### src/rtl/anillo_barrido_teclado.sv
// Ring-counter keypad scanner: one active row per tick, freezes on a hit, debounces press and release.
// Columns go through a 2-flop synchroniser; no backpressure, key_valid is a single-cycle pulse.
module anillo_barrido_teclado #(
   parameter int N_FILAS   = 4,
   parameter int N_COLS    = 4,
   parameter int TICK_DIV  = 1000,
   parameter int DEB_TICKS = 4,
   parameter int ACT_LOW   = 0,
   localparam int RW = (N_FILAS > 1) ? $clog2(N_FILAS) : 1,
   localparam int CW = (N_COLS > 1) ? $clog2(N_COLS) : 1
) (
   input  logic               clk,
   input  logic               rst,
   input  logic               en,
   input  logic [N_COLS-1:0]  col,
   output logic [N_FILAS-1:0] fila,
   output logic               key_valid,
   output logic [RW+CW-1:0]   key_code,
   output logic               busy
);

   localparam int TW = (TICK_DIV > 1) ? $clog2(TICK_DIV) : 1;
   localparam int DW = $clog2(DEB_TICKS + 2);
   localparam logic [TW-1:0]      TICK_LAST = TW'(TICK_DIV - 1);
   localparam logic [DW-1:0]      DEB_LAST  = DW'(DEB_TICKS - 1);
   localparam logic               ACT_LVL   = (ACT_LOW != 0);
   localparam logic [N_COLS-1:0]  COL_IDLE  = {N_COLS{ACT_LVL}};
   localparam logic [N_FILAS-1:0] RING_RST  = N_FILAS'(1);

   typedef enum logic [1:0] {SCAN, DEBOUNCE, PRESSED, RELEASE} estado_t;

   estado_t             state_q, state_d;
   logic [N_COLS-1:0]   sync1_q, sync1_d, sync2_q, sync2_d;
   logic [N_COLS-1:0]   snap_q, snap_d;
   logic [N_COLS-1:0]   col_s;
   logic [TW-1:0]       cnt_q, cnt_d;
   logic                tick;
   logic [N_FILAS-1:0]  ring_q, ring_d;
   logic [RW-1:0]       row_q, row_d;
   logic [DW-1:0]       deb_q, deb_d, rel_q, rel_d;
   logic                key_valid_q, key_valid_d;
   logic                busy_q, busy_d;
   logic [RW+CW-1:0]    key_code_q, key_code_d;
   logic [CW-1:0]       low_idx;

   assign col_s = sync2_q ^ COL_IDLE;

   // Descending sweep so the lowest set column is the last one written.
   always_comb begin
      low_idx = '0;
      for (int i = N_COLS - 1; i >= 0; i--) begin
         if (snap_q[i]) low_idx = CW'(i);
      end
   end

   always_comb begin
      sync1_d    = col;
      sync2_d    = sync1_q;
      state_d    = state_q;
      ring_d     = ring_q;
      row_d      = row_q;
      snap_d     = snap_q;
      deb_d      = deb_q;
      rel_d      = rel_q;
      key_code_d = key_code_q;

      tick  = en && (cnt_q == TICK_LAST);
      cnt_d = cnt_q;
      if (en) cnt_d = tick ? '0 : cnt_q + TW'(1);

      case (state_q)
         SCAN: begin
            if (tick) begin
               if (col_s == '0) begin
                  ring_d = {ring_q[N_FILAS-2:0], ring_q[N_FILAS-1]};
                  row_d  = (row_q == RW'(N_FILAS - 1)) ? '0 : row_q + RW'(1);
               end else begin
                  snap_d  = col_s;
                  deb_d   = DW'(1);
                  state_d = DEBOUNCE;
               end
            end
         end
         DEBOUNCE: begin
            // A changed pattern drops back to SCAN without rotating, so the row is re-sampled.
            if (tick) begin
               if (col_s == snap_q) begin
                  if (deb_q >= DEB_LAST) begin
                     state_d    = PRESSED;
                     key_code_d = {row_q, low_idx};
                  end else begin
                     deb_d = deb_q + DW'(1);
                  end
               end else begin
                  state_d = SCAN;
               end
            end
         end
         PRESSED: begin
            state_d = RELEASE;
            rel_d   = '0;
         end
         default: begin
            if (tick) begin
               if (col_s == '0) begin
                  if (rel_q >= DEB_LAST) begin
                     state_d = SCAN;
                     rel_d   = '0;
                  end else begin
                     rel_d = rel_q + DW'(1);
                  end
               end else begin
                  rel_d = '0;
               end
            end
         end
      endcase

      key_valid_d = (state_d == PRESSED);
      busy_d      = (state_d != SCAN);
   end

   always_ff @(posedge clk) begin
      if (rst) begin
         sync1_q     <= COL_IDLE;
         sync2_q     <= COL_IDLE;
         cnt_q       <= '0;
         state_q     <= SCAN;
         ring_q      <= RING_RST;
         row_q       <= '0;
         snap_q      <= '0;
         deb_q       <= '0;
         rel_q       <= '0;
         key_valid_q <= 1'b0;
         key_code_q  <= '0;
         busy_q      <= 1'b0;
      end else begin
         sync1_q     <= sync1_d;
         sync2_q     <= sync2_d;
         cnt_q       <= cnt_d;
         state_q     <= state_d;
         ring_q      <= ring_d;
         row_q       <= row_d;
         snap_q      <= snap_d;
         deb_q       <= deb_d;
         rel_q       <= rel_d;
         key_valid_q <= key_valid_d;
         key_code_q  <= key_code_d;
         busy_q      <= busy_d;
      end
   end

   assign fila      = ring_q ^ {N_FILAS{ACT_LVL}};
   assign key_valid = key_valid_q;
   assign key_code  = key_code_q;
   assign busy      = busy_q;

endmodule

### config.mk
export PLATFORM = asap7
export DESIGN_NAME = anillo_barrido_teclado
export DESIGN_NICKNAME = d
export VERILOG_FILES = /design/src/rtl/anillo_barrido_teclado.sv
export SDC_FILE = /design/constraint.sdc
export NUM_CORES = 1
export LEC_CHECK = 0
export BUFFER_PORTS_ARGS = -buffer_cell BUFx2_ASAP7_75t_R
export CAP_MARGIN = 20
export CORE_UTILIZATION = 55
export CORNER = TC
export CTS_BUF_LIST = BUFx16f_ASAP7_75t_R
export DETAILED_ROUTE_END_ITERATION = 6
export PLACE_DENSITY_LB_ADDON = 0.15
export REMOVE_ABC_BUFFERS = 1
export SLEW_MARGIN = 20
export SYNTH_ARGS = -nofsm -noshare
export SYNTH_HDL_FRONTEND = slang
export SYNTH_SLANG_ARGS = --single-unit
### constraint.sdc
# times in ps, capacitances in fF
create_clock -name clk -period 340 [get_ports clk]
set_input_delay 34 -clock clk [delete_from_list [all_inputs] [get_ports clk]]
set_output_delay 34 -clock clk [all_outputs]
set_load 2 [all_outputs]
==> metrics.log, run 1 <==
INFO  metric vias = 1687
INFO  metric setup_tns = 0 ps
INFO  metric number_of_buffers_created_by_cts = 5
INFO  metric fp.dieH = 8.98 um
INFO  metric cap_viol_max_count = 0
INFO  metric grt_first_pass_wirelength = 687 um
INFO  metric crit_type = reg -> reg
INFO  metric place_area = a little under 30 um^2
INFO  metric synth_top_cells_by_area = DFFHQNx1_ASAP7_75t_R 45%, NAND2x1_ASAP7_75t_R 6.9%, OA211x2_ASAP7_75t_R 6.5%, INVx1_ASAP7_75t_R 4.7%, XOR2x2_ASAP7_75t_R 4.2%
INFO  metric area.growth.synth_to_final = 15.0%
INFO  metric worst_vdd_drop = between 4 and 5 mV
INFO  metric clk_root_buffer_cell = BUFx16f_ASAP7_75t_R
INFO  metric num_io_pins = 17
INFO  metric path_cells = OR4x1, OR4x1, OR4x1, NAND2x1, OA211x2
INFO  metric detail_route.wl_per_cell = about 1.5 um
INFO  metric clock_skew = between 2 and 2.5 ps
INFO  metric outcome = completed
INFO  metric rsz0062_at_grt = no
INFO  metric slew_violations = 0
INFO  metric synth_cell_type_count = 27
INFO  metric grt_max_degree = 18
INFO  metric grt_util_m2 = ~14%
INFO  metric final_core_utilization = between 60% and 70%
INFO  metric grt_pass1_vias = about 1600
INFO  metric critPathMaxFanout = 11
INFO  metric drive_above_1_share = between 30% and 40%
INFO  metric max-clock-path-buffers = 2
INFO  metric clkSinkCount = approximately 40
INFO  metric synthCells = slightly above 200
INFO  metric global_route.peak_usage_layer = M2
INFO  metric leakage = between 20 and 30 nW
INFO  metric drt_first_pass_iters = 4
INFO  metric place_worst_setup_slack = ~26 ps
INFO  metric p_per_area = a little over 10000 nW/um^2
INFO  metric r2r_slack = 28 ps
INFO  metric finalWorstSetupSlack = around 28 ps
INFO  metric critPathArrivalTime = 338 ps
INFO  metric critical-path-top-cell-by-count = OR4x1_ASAP7_75t_R
INFO  metric critPathLaunchType = flop
INFO  metric period_share = roughly 92%
INFO  metric cts.htree.levels = 2
INFO  metric detail_route.drc_violations = 0
INFO  metric gp_congestion = ~0.52
INFO  metric min_path_type = in -> reg
INFO  metric syn_avg_cell_area = between 0.1 and 0.15 um^2
INFO  metric synth_largest_area_cell = DFFHQNx1_ASAP7_75t_R
INFO  metric hold_path_depth = 2
INFO  metric cts.clk_slew.worst_paths = roughly 11 ps
INFO  metric critPathRequiredTime = approximately 370 ps
INFO  metric synth_area = approximately 27 um^2
INFO  metric ys_seq_area_share = between 40 and 50%
INFO  metric port_buffers = 16
INFO  metric post_cts_resize_count = 0
INFO  metric ys_ff_latch = 41
INFO  metric floorplan.initialDensity = between 50 and 60%
INFO  metric drt_wl_total = roughly 400 um
INFO  metric via_per_inst = between 6 and 7
INFO  metric timing.hold.worst_endpoint = sync1_q[2]
INFO  metric row_count = 25
INFO  metric antenna_left = 0
INFO  metric r2r_end = fila[1]
INFO  metric tritoncts = done
INFO  metric worstSetupEndpointType = flop
INFO  metric max_slew_margin = a little under 70%
INFO  metric crit_path_max_incr_delay = ~81 ps
INFO  metric dp_hpwl = 304 um
INFO  metric coreArea = 46.7 um^2
INFO  metric finalSetupViolCount = 0
INFO  metric crit_path_top_delay_cell = OR4x1_ASAP7_75t_R
INFO  metric design.die.area = 80.6 um^2
INFO  metric netlist.area_leader.share = 44.6%
INFO  metric fillerInstances = 251
INFO  metric worst-slew-pin-transition = 97.8 ps
INFO  metric fin_area = 30.8 um^2
INFO  metric report.final.hold_viol_count = 0
INFO  metric drt_iter0_drc = 23
INFO  metric use_m3 = between 10% and 20%
INFO  metric holdBufCountCts = 0
INFO  metric layout.nets = approximately 230
INFO  metric worstSkewPairLatency = 40 ps
INFO  metric globalRouteTotalUtil = about 6.8%
INFO  metric gr-usage-m4 = under 10%
INFO  metric worstRegToRegCells = 5
INFO  metric max_clock_freq = between 3000 and 4000 MHz
INFO  metric synth.yosys.warnings = 1
INFO  metric antennaDiodeCount = 0
INFO  metric die-width = around 9 um
INFO  metric hold_path_startpoint = col[2]
INFO  metric timing.rr.start = cnt_q[8]
INFO  metric globalRouteOverflowTotal = 0
INFO  metric timing.final.crit_period = a little over 300 ps
INFO  metric cts_post_setup_buffers_inserted = 0
[sequential cells by signal (all words and copies together), names as in the netlist]
name	count
cnt_q	10
key_valid	1
snap_q	4
busy	1
rel_q	2
col_s	4
row_q	2
sync1_q	4
fila	4
key_code	4
state_q	2
deb_q	3
[per-stage QoR]
step / hold WS, ps / power [mW] / std cells
after floorplan: 28.7 / 0.159 / 194
final: 14.0 / 0.320 / 273
after CTS: 13.9 / 0.321 / 273
after global placement: 49.3 / 0.163 / 265
after global routing: 13.0 / 0.326 / 273
after detailed placement: 49.4 / 0.163 / 265
[cell usage after synthesis]
library cell and instances:
BUFx6f_ASAP7_75t_R 2, OR5x1_ASAP7_75t_R 4, XNOR2x1_ASAP7_75t_R 1, OA21x2_ASAP7_75t_R 4
OR2x4_ASAP7_75t_R 1, OA31x2_ASAP7_75t_R 1, OA211x2_ASAP7_75t_R 15, AND3x1_ASAP7_75t_R 10
NOR2x2_ASAP7_75t_R 1, OR2x2_ASAP7_75t_R 8, AND5x1_ASAP7_75t_R 1, OR3x1_ASAP7_75t_R 10
AO32x1_ASAP7_75t_R 1, AOI21x1_ASAP7_75t_R 2, AO21x1_ASAP7_75t_R 6, AND2x2_ASAP7_75t_R 8
NOR2x1_ASAP7_75t_R 7, OAI21x1_ASAP7_75t_R 7, DFFHQNx1_ASAP7_75t_R 41, BUFx2_ASAP7_75t_R 5
NAND2x1_ASAP7_75t_R 21, BUFx3_ASAP7_75t_R 2, XOR2x2_ASAP7_75t_R 7, OR4x1_ASAP7_75t_R 7
AND3x2_ASAP7_75t_R 1, AND4x1_ASAP7_75t_R 1, INVx1_ASAP7_75t_R 29
[routing by layer]
metal  wire length (um)  part of all wire (%)  up-vias
M4                   28                   7.0       13
M2                  157                    39      899
M7                    0                     0        -
M1                    -                     -      714
M5                   10                   2.5        0
M6                    0                     0        0
M3                  206                    51       61
[logic make-up (layout without fill, tap and decap cells)]
logic type | count (synthesis) | count (layout) | share of synthesized area, %
and+or+nand+nor | 80 | 80 | 27.5
buffers and inverters | 38 | 58 | 7.84
AOI/OAI and AO/OA | 36 | 36 | 15.2
DFF | 41 | 41 | 44.6
xor gates and xnor gates | 8 | 8 | 4.84
[area by class of cell]
| class | instances | area, um^2 | area share, % |
|---|---|---|---|
| Inverter | 29 | 1.27 | 4.12 |
| Clock inverter | 3 | 0.175 | 0.568 |
| Timing Repair Buffer | 21 | 1.60 | 5.21 |
| Tap cell | 50 | 1.46 | 4.73 |
| Sequential cell | 41 | 12.0 | 38.8 |
| Multi-Input combinational cell | 124 | 12.7 | 41.3 |
| Clock buffer | 5 | 1.60 | 5.21 |
[worst max-delay path, delay by kind of cell (launching register included)]
family | cells | cell delay, ps
simple gates | 4 | 208
compound gates | 1 | 30
flops | 1 | 57
[cell usage in the layout (no fill, tap or decap), types with 8 or more instances in the layout]
master,netlist,routed
BUFx2_ASAP7_75t_R,5,16
NAND2x1_ASAP7_75t_R,21,21
AND3x1_ASAP7_75t_R,10,10
OA211x2_ASAP7_75t_R,15,15
DFFHQNx1_ASAP7_75t_R,41,41
OR2x2_ASAP7_75t_R,8,8
OR3x1_ASAP7_75t_R,10,10
INVx1_ASAP7_75t_R,29,30
AND2x2_ASAP7_75t_R,8,8
[worst max path at each step]
stage	cells after the start	from	to	slack, ps
after CTS	5	cnt_q[8]	fila[1]	30
final	5	cnt_q[8]	fila[1]	28
after global placement	5	cnt_q[8]	key_code[3]	32
after detailed placement	5	cnt_q[8]	fila[1]	26
after floorplan	5	cnt_q[6]	row_q[1]	28
after global routing	5	cnt_q[8]	fila[2]	21
[power breakdown]
part           switching (mW)  internal, mW  leakage [nW]  total, mW
clock                  0.0561         0.104          2.71      0.160
combinational         0.00679       0.00552          18.0     0.0123
sequential            0.00153         0.146          9.03      0.148
total                  0.0644         0.255          29.7      0.320
Note: power is estimated with default switching activity, not from simulation.
==> run 2: changes to the inputs <==
Settings changed: CORE_MARGIN set to 0.75, CORE_UTILIZATION 55 to 35.
==> run 2 against run 1 <==
  * Fmax shrank 2.6%
  * Utilization shrank 25 points
  * Count of clock-buffer cells in the layout grew 1
  * Die area grew 30%
  * Largest cell class unchanged
==> metrics.log, run 2 (synthesis gave the netlist of run 1 again) <==
INFO  metric grt_first_pass_wirelength = 660 um
INFO  metric drt_wl_total = between 300 and 400 um
INFO  metric max_slew_margin = between 60% and 70%
INFO  metric path_cells = OR4x1, OR4x1, OR4x1, OR2x2, AO21x1
INFO  metric die-width = just over 10 um
INFO  metric via_per_inst = between 5 and 6
INFO  metric antenna_left = 0
INFO  metric drt_iter0_drc = 17
INFO  metric layout.cells.most_common_list = 41 x DFFHQNx1_ASAP7_75t_R, 29 x INVx1_ASAP7_75t_R, 21 x NAND2x1_ASAP7_75t_R, 16 x BUFx2_ASAP7_75t_R, 15 x OA211x2_ASAP7_75t_R
INFO  metric crit_type = reg -> reg
INFO  metric timing.rr.start = cnt_q[7]
INFO  metric min_path_type = in -> reg
INFO  metric p_per_area = 10900 nW/um^2
INFO  metric crit_path_top_delay_cell = OR4x1_ASAP7_75t_R
INFO  metric timing.hold.worst_endpoint = sync1_q[3]
INFO  metric cts.clk_slew.worst_paths = about 11 ps
INFO  metric antennaDiodeCount = 0
INFO  metric detail_route.wl_per_cell = around 1.4 um
INFO  metric vias = between 1500 and 2000
INFO  metric drt_first_pass_iters = 3
INFO  metric finalSetupViolCount = 0
INFO  metric top_register = cnt_q
INFO  metric design.die.area = between 100 and 150 um^2
INFO  metric max-clock-path-buffers = 2
INFO  metric rsz0062_at_grt = no
INFO  metric worst-path-buf-inv = 0
INFO  metric critical-path-top-cell-by-count = OR4x1_ASAP7_75t_R
INFO  metric num_io_pins = 17
INFO  metric area.growth.synth_to_final = 16.3%
INFO  metric worst_vdd_drop = ~2.8 mV
INFO  metric max_clock_freq = around 3100 MHz
INFO  metric cap_viol_max_count = 0
INFO  metric gp_congestion = 0.566
INFO  metric leakage = approximately 30 nW
INFO  metric hold_path_startpoint = col[3]
INFO  metric worstRegToRegCells = 5
INFO  metric fillerInstances = 368
INFO  metric critPathMaxFanout = 11
INFO  metric cts_post_setup_buffers_inserted = 0
INFO  metric outcome = completed
INFO  metric r2r_end = fila[0]
INFO  metric layout.nets = approximately 230
INFO  metric hold_path_depth = 2
INFO  metric critPathArrivalTime = around 350 ps
INFO  metric setup_tns = 0 ps
INFO  metric largest_reg_flops = 10
INFO  metric clock_skew = about 2.3 ps
INFO  metric port_buffers = 16
INFO  metric period_share = 94.1%
INFO  metric critPathRequiredTime = 375 ps
INFO  metric globalRouteTotalUtil = between 5 and 6%
INFO  metric layout_commonest_cell = DFFHQNx1_ASAP7_75t_R
INFO  metric floorplan.initialDensity = 35.7%
INFO  metric slew_violations = 0
INFO  metric worst-slew-pin-transition = approximately 99 ps
INFO  metric tritoncts = done
INFO  metric report.final.hold_viol_count = 0
INFO  metric grt_max_degree = 23
INFO  metric number_of_buffers_created_by_cts = 5
INFO  metric r2r_slack = roughly 20 ps
INFO  metric globalRouteOverflowTotal = 0
INFO  metric post_cts_resize_count = 0
INFO  metric cpLargestDelayFamily = simple AND/OR/NAND/NOR gates
INFO  metric coreArea = approximately 75 um^2
INFO  metric drive_above_1_share = between 30% and 40%
INFO  metric worstSkewPairLatency = 40 ps
INFO  metric detail_route.drc_violations = 0
INFO  metric crit_path_max_incr_delay = slightly above 80 ps
INFO  metric worstSetupEndpointType = flop
INFO  metric critPathLaunchType = flop
INFO  metric timing.final.crit_period = 320 ps
INFO  metric fin_total_pwr = about 0.34 mW
INFO  metric fp.dieH = just over 10 um
INFO  metric grt_pass1_vias = between 1500 and 2000
INFO  metric dp_hpwl = between 200 and 300 um
INFO  metric cts.htree.levels = 2
INFO  metric holdBufCountCts = 0
INFO  metric clkSinkCount = 41
INFO  metric row_count = 32
INFO  metric clk_root_buffer_cell = BUFx16f_ASAP7_75t_R
[run 2: cell types whose count changed in the layout (fill, tap and decap cells not counted), sizes merged]
| cell | before | now |
|---|---|---|
| INV | 32 | 30 |
| BUF | 26 | 24 |
[run 2: where the power goes]
part	total [mW]	leakage, nW	internal (mW)	switching [mW]
logic	0.0120	17.5	0.00529	0.00667
registers	0.148	9.03	0.146	0.00153
clock network	0.179	3.12	0.122	0.0564
total	0.338	29.6	0.274	0.0646
[run 2: worst reg2reg max path, stage by stage (launching register included)]
cell and delay (ps):
DFFHQNx1_ASAP7_75t_R 62, OR4x1_ASAP7_75t_R 42, OR4x1_ASAP7_75t_R 64, OR4x1_ASAP7_75t_R 84
OR2x2_ASAP7_75t_R 42, AO21x1_ASAP7_75t_R 21
[run 2: metal layers]
metal	track usage [%]	wire, um
M4	1.92	23
M6	0	0
M5	2.01	11
M3	9.27	176
M7	0	0
M2	11.6	177
[run 2: stage by stage]
stage	utilization [%]	cells	hold WS, ps	instance area, um^2	setup slack [ps]
2_1_floorplan	-	194	28.7	26.0	28.0
3_3_place_gp	38.8	276	48.9	29.2	18.3
3_5_place_dp	38.8	276	49.2	29.2	15.4
4_1_cts	41.5	283	12.8	31.1	18.1
5_1_grt	41.5	283	12.8	31.1	5.78
6_report	41.5	283	13.4	31.1	19.9
[run 2: how the worst max path moves through the flow]
stage          depth (start not counted)     start  endpoint
6_report                               5  cnt_q[7]   fila[0]
5_1_grt                                5  cnt_q[7]   fila[1]
4_1_cts                                5  cnt_q[7]   fila[0]
3_5_place_dp                           5  cnt_q[7]  row_q[1]
3_3_place_gp                           5  cnt_q[7]  row_q[1]
2_1_floorplan                          5  cnt_q[6]  row_q[1]
[run 2: area by class of cell]
type | count | area [um^2] | area share, %
well taps | 64 | 1.87 | 5.99
repair buffers | 18 | 1.34 | 4.31
flip-flops and latches | 41 | 12.0 | 38.4
inverters | 29 | 1.27 | 4.07
clock buffers | 6 | 1.92 | 6.18
clock inverters | 1 | 0.0583 | 0.187
multi-input cells | 124 | 12.7 | 40.9
==> run 3: changes to the inputs <==
Settings changed: ABC_AREA set to 1, SLEW_MARGIN 20 to 0.
==> run 3 against run 2 <==
  * Non-clock buffer count down 1
  * Combinational power up 43%
  * Via count up 11%
  * Synthesized area up 24%
  * Clock power about the same
  * Setup slack better by 51 ps
  * Clock skew up 0.53 ps
  * First-iteration DRC count rose to 2.6 times the previous value
  * Die area up 20%
  * Critical path depth up 2
  * Synthesized cell count up 25%
  * Utilization down 0.22 points
  * Critical endpoint is now busy
  * Largest power group unchanged
==> metrics.log, run 3 <==
INFO  metric period_share = roughly four fifths
INFO  metric fin_total_pwr = about 0.35 mW
INFO  metric clk_root_buffer_cell = BUFx16f_ASAP7_75t_R
INFO  metric syn_avg_cell_area = about 0.13 um^2
INFO  metric synth_largest_area_cell = DFFHQNx1_ASAP7_75t_R
INFO  metric grt_max_degree = 22
INFO  metric synthCells = around 250
INFO  metric worst_vdd_drop = about 3.0 mV
INFO  metric post-synth-top-count-cell = DFFHQNx1_ASAP7_75t_R
INFO  metric clkSinkCount = 41
INFO  metric row_count = 35
INFO  metric fillerInstances = roughly 460
INFO  metric worst-slew-pin-transition = about 140 ps
INFO  metric timing.final.crit_period = 269 ps
INFO  metric slew_violations = 0
INFO  metric via_per_inst = around 5.3
INFO  metric gp_congestion = 0.535
INFO  metric globalRouteOverflowTotal = 0
INFO  metric design.die.area = between 100 and 150 um^2
INFO  metric cts.htree.levels = 2
INFO  metric largest_reg_flops = 10
INFO  metric port_buffers = 16
INFO  metric coreArea = around 90 um^2
INFO  metric tritoncts = done
INFO  metric synth.yosys.warnings = 1
INFO  metric antennaDiodeCount = 0
INFO  metric max-clock-path-buffers = 2
INFO  metric worst_hold_slack = 13.2 ps
INFO  metric layout.nets = 280
INFO  metric clock_skew = between 2 and 3 ps
INFO  metric ys_ff_latch = 41
INFO  metric post_synth_most_frequent_cells = 41 x DFFHQNx1_ASAP7_75t_R, 37 x INVx1_ASAP7_75t_R, 31 x NOR2x1_ASAP7_75t_R
INFO  metric grt_first_pass_wirelength = between 800 and 900 um
INFO  metric antenna_left = 0
INFO  metric report.final.hold_viol_count = 0
INFO  metric globalRouteTotalUtil = roughly 5.2%
INFO  metric synth-main-ff-cell = DFFHQNx1_ASAP7_75t_R
INFO  metric netlist.area_leader.share = 36.1%
INFO  metric die-width = approximately 11 um
INFO  metric critPathRequiredTime = around 370 ps
INFO  metric p_per_area = about 9100 nW/um^2
INFO  metric setup_tns = 0 ps
INFO  metric drt_iter0_drc = 45
INFO  metric cts_post_setup_buffers_inserted = 0
INFO  metric max_slew_margin = between 50% and 60%
INFO  metric fp.dieH = 11.2 um
INFO  metric num_io_pins = 17
INFO  metric asyncSetResetFlopFracSynth = 0%
INFO  metric critPathArrivalTime = 294 ps
INFO  metric synth_area = ~33 um^2
INFO  metric max_clock_freq = 3720 MHz
INFO  metric worstSkewPairLatency = 41 ps
INFO  metric holdBufCountCts = 0
INFO  metric worstSetupEndpointType = flop
INFO  metric post_cts_resize_count = 0
INFO  metric synth_top_cells_by_area = DFFHQNx1_ASAP7_75t_R 36%, NOR2x1_ASAP7_75t_R 8.2%, NAND2x1_ASAP7_75t_R 7.4%, OAI21x1_ASAP7_75t_R 6.0%, AOI21x1_ASAP7_75t_R 5.6%
INFO  metric drive_above_1_share = a little under 30%
INFO  metric floorplan.initialDensity = a little over a third
INFO  metric detail_route.wl_per_cell = 1.36 um
INFO  metric vias = 1806
INFO  metric rsz0062_at_grt = no
INFO  metric number_of_buffers_created_by_cts = 5
INFO  metric synth_cell_type_count = 28
INFO  metric layout_commonest_cell = DFFHQNx1_ASAP7_75t_R
INFO  metric outcome = completed
INFO  metric area.growth.synth_to_final = 14.2%
INFO  metric layout.cells.most_common_list = 41 x DFFHQNx1_ASAP7_75t_R, 37 x INVx1_ASAP7_75t_R, 31 x NOR2x1_ASAP7_75t_R, 28 x NAND2x1_ASAP7_75t_R, 17 x OAI21x1_ASAP7_75t_R
INFO  metric top_register = cnt_q
INFO  metric leakage = approximately 34 nW
INFO  metric crit_type = reg -> reg
INFO  metric drt_wl_total = approximately 470 um
INFO  metric min_path_type = in -> reg
INFO  metric cts.clk_slew.worst_paths = ~12 ps
INFO  metric critPathLaunchType = flop
INFO  metric finalSetupViolCount = 0
INFO  metric detail_route.drc_violations = 0
INFO  metric critPathMaxFanout = 7
INFO  metric drt_first_pass_iters = 2
INFO  metric ys_seq_area_share = between 30% and 40%
INFO  metric grt_pass1_vias = about 1800
INFO  metric cap_viol_max_count = 0
INFO  metric dp_hpwl = around 360 um
-- run 3: critical path, stage by stage (launching register included) --
cell                  delay [ps]
DFFHQNx1_ASAP7_75t_R         104
INVx8_ASAP7_75t_R             20
NOR2x2_ASAP7_75t_R            24
AND2x4_ASAP7_75t_R            26
NAND3x2_ASAP7_75t_R           18
NOR2x2_ASAP7_75t_R            26
NOR2x2_ASAP7_75t_R            19
AOI21x1_ASAP7_75t_R           15
-- run 3: per-stage QoR --
step	cells	cell area [um^2]	setup WS, ps	util (%)
after global placement	336	35.9	73.1	39.1
after detailed placement	336	35.9	70.9	39.1
after floorplan	249	32.6	81.4	-
after global routing	343	37.9	61.1	41.2
final	343	37.9	71.0	41.2
after CTS	343	37.9	70.6	41.2
-- run 3: report_power, final --
group / switching (mW) / leakage, nW / total (mW) / internal (mW)
combinational: 0.0116 / 21.6 / 0.0172 / 0.00555
sequential: 0.00178 / 9.03 / 0.148 / 0.146
clock: 0.0579 / 3.12 / 0.180 / 0.122
total: 0.0713 / 33.8 / 0.345 / 0.274
-- run 3: per-layer routing --
layer | part of all wire (%) | vias up | routed length (um) | track usage [%]
M5 | 2.4 | 0 | 11 | 1.44
M1 | - | 821 | - | -
M3 | 44 | 38 | 204 | 9.44
M4 | 4.3 | 10 | 20 | 2.00
M7 | 0 | - | 0 | 0
M2 | 49 | 937 | 231 | 12.9
M6 | 0 | 0 | 0 | 0
-- run 3: kinds of logic (layout without fill, tap and decap cells) --
family                    Yosys count  after routing  synth area share (%)
AOI/OAI and AO/OA                  43             43                  15.3
xor gates and xnor gates            9              9                  4.35
buffers and inverters              46             65                  7.52
DFF                                41             41                  36.1
and+or+nand+nor                   115            115                  36.8
-- run 3: worst paths after layout --
check                                start         end  slack, ps  cells after the start
worst max-delay path            state_q[1]        busy         71                      7
worst min-delay path                col[2]  sync1_q[2]         13                      2
worst max register to register  state_q[1]        busy         71                      7
worst min register to register  sync1_q[1]    col_s[1]         49                      1
-- run 3: final cells by class --
type	instances	area [um^2]	share of cell area [%]
Multi-Input combinational cell	167	18.7	49.4
Sequential cell	41	12.0	31.6
Tap cell	70	2.04	5.39
Inverter	41	1.94	5.12
Clock buffer	6	1.92	5.08
Timing Repair Buffer	17	1.25	3.31
Clock inverter	1	0.0583	0.154
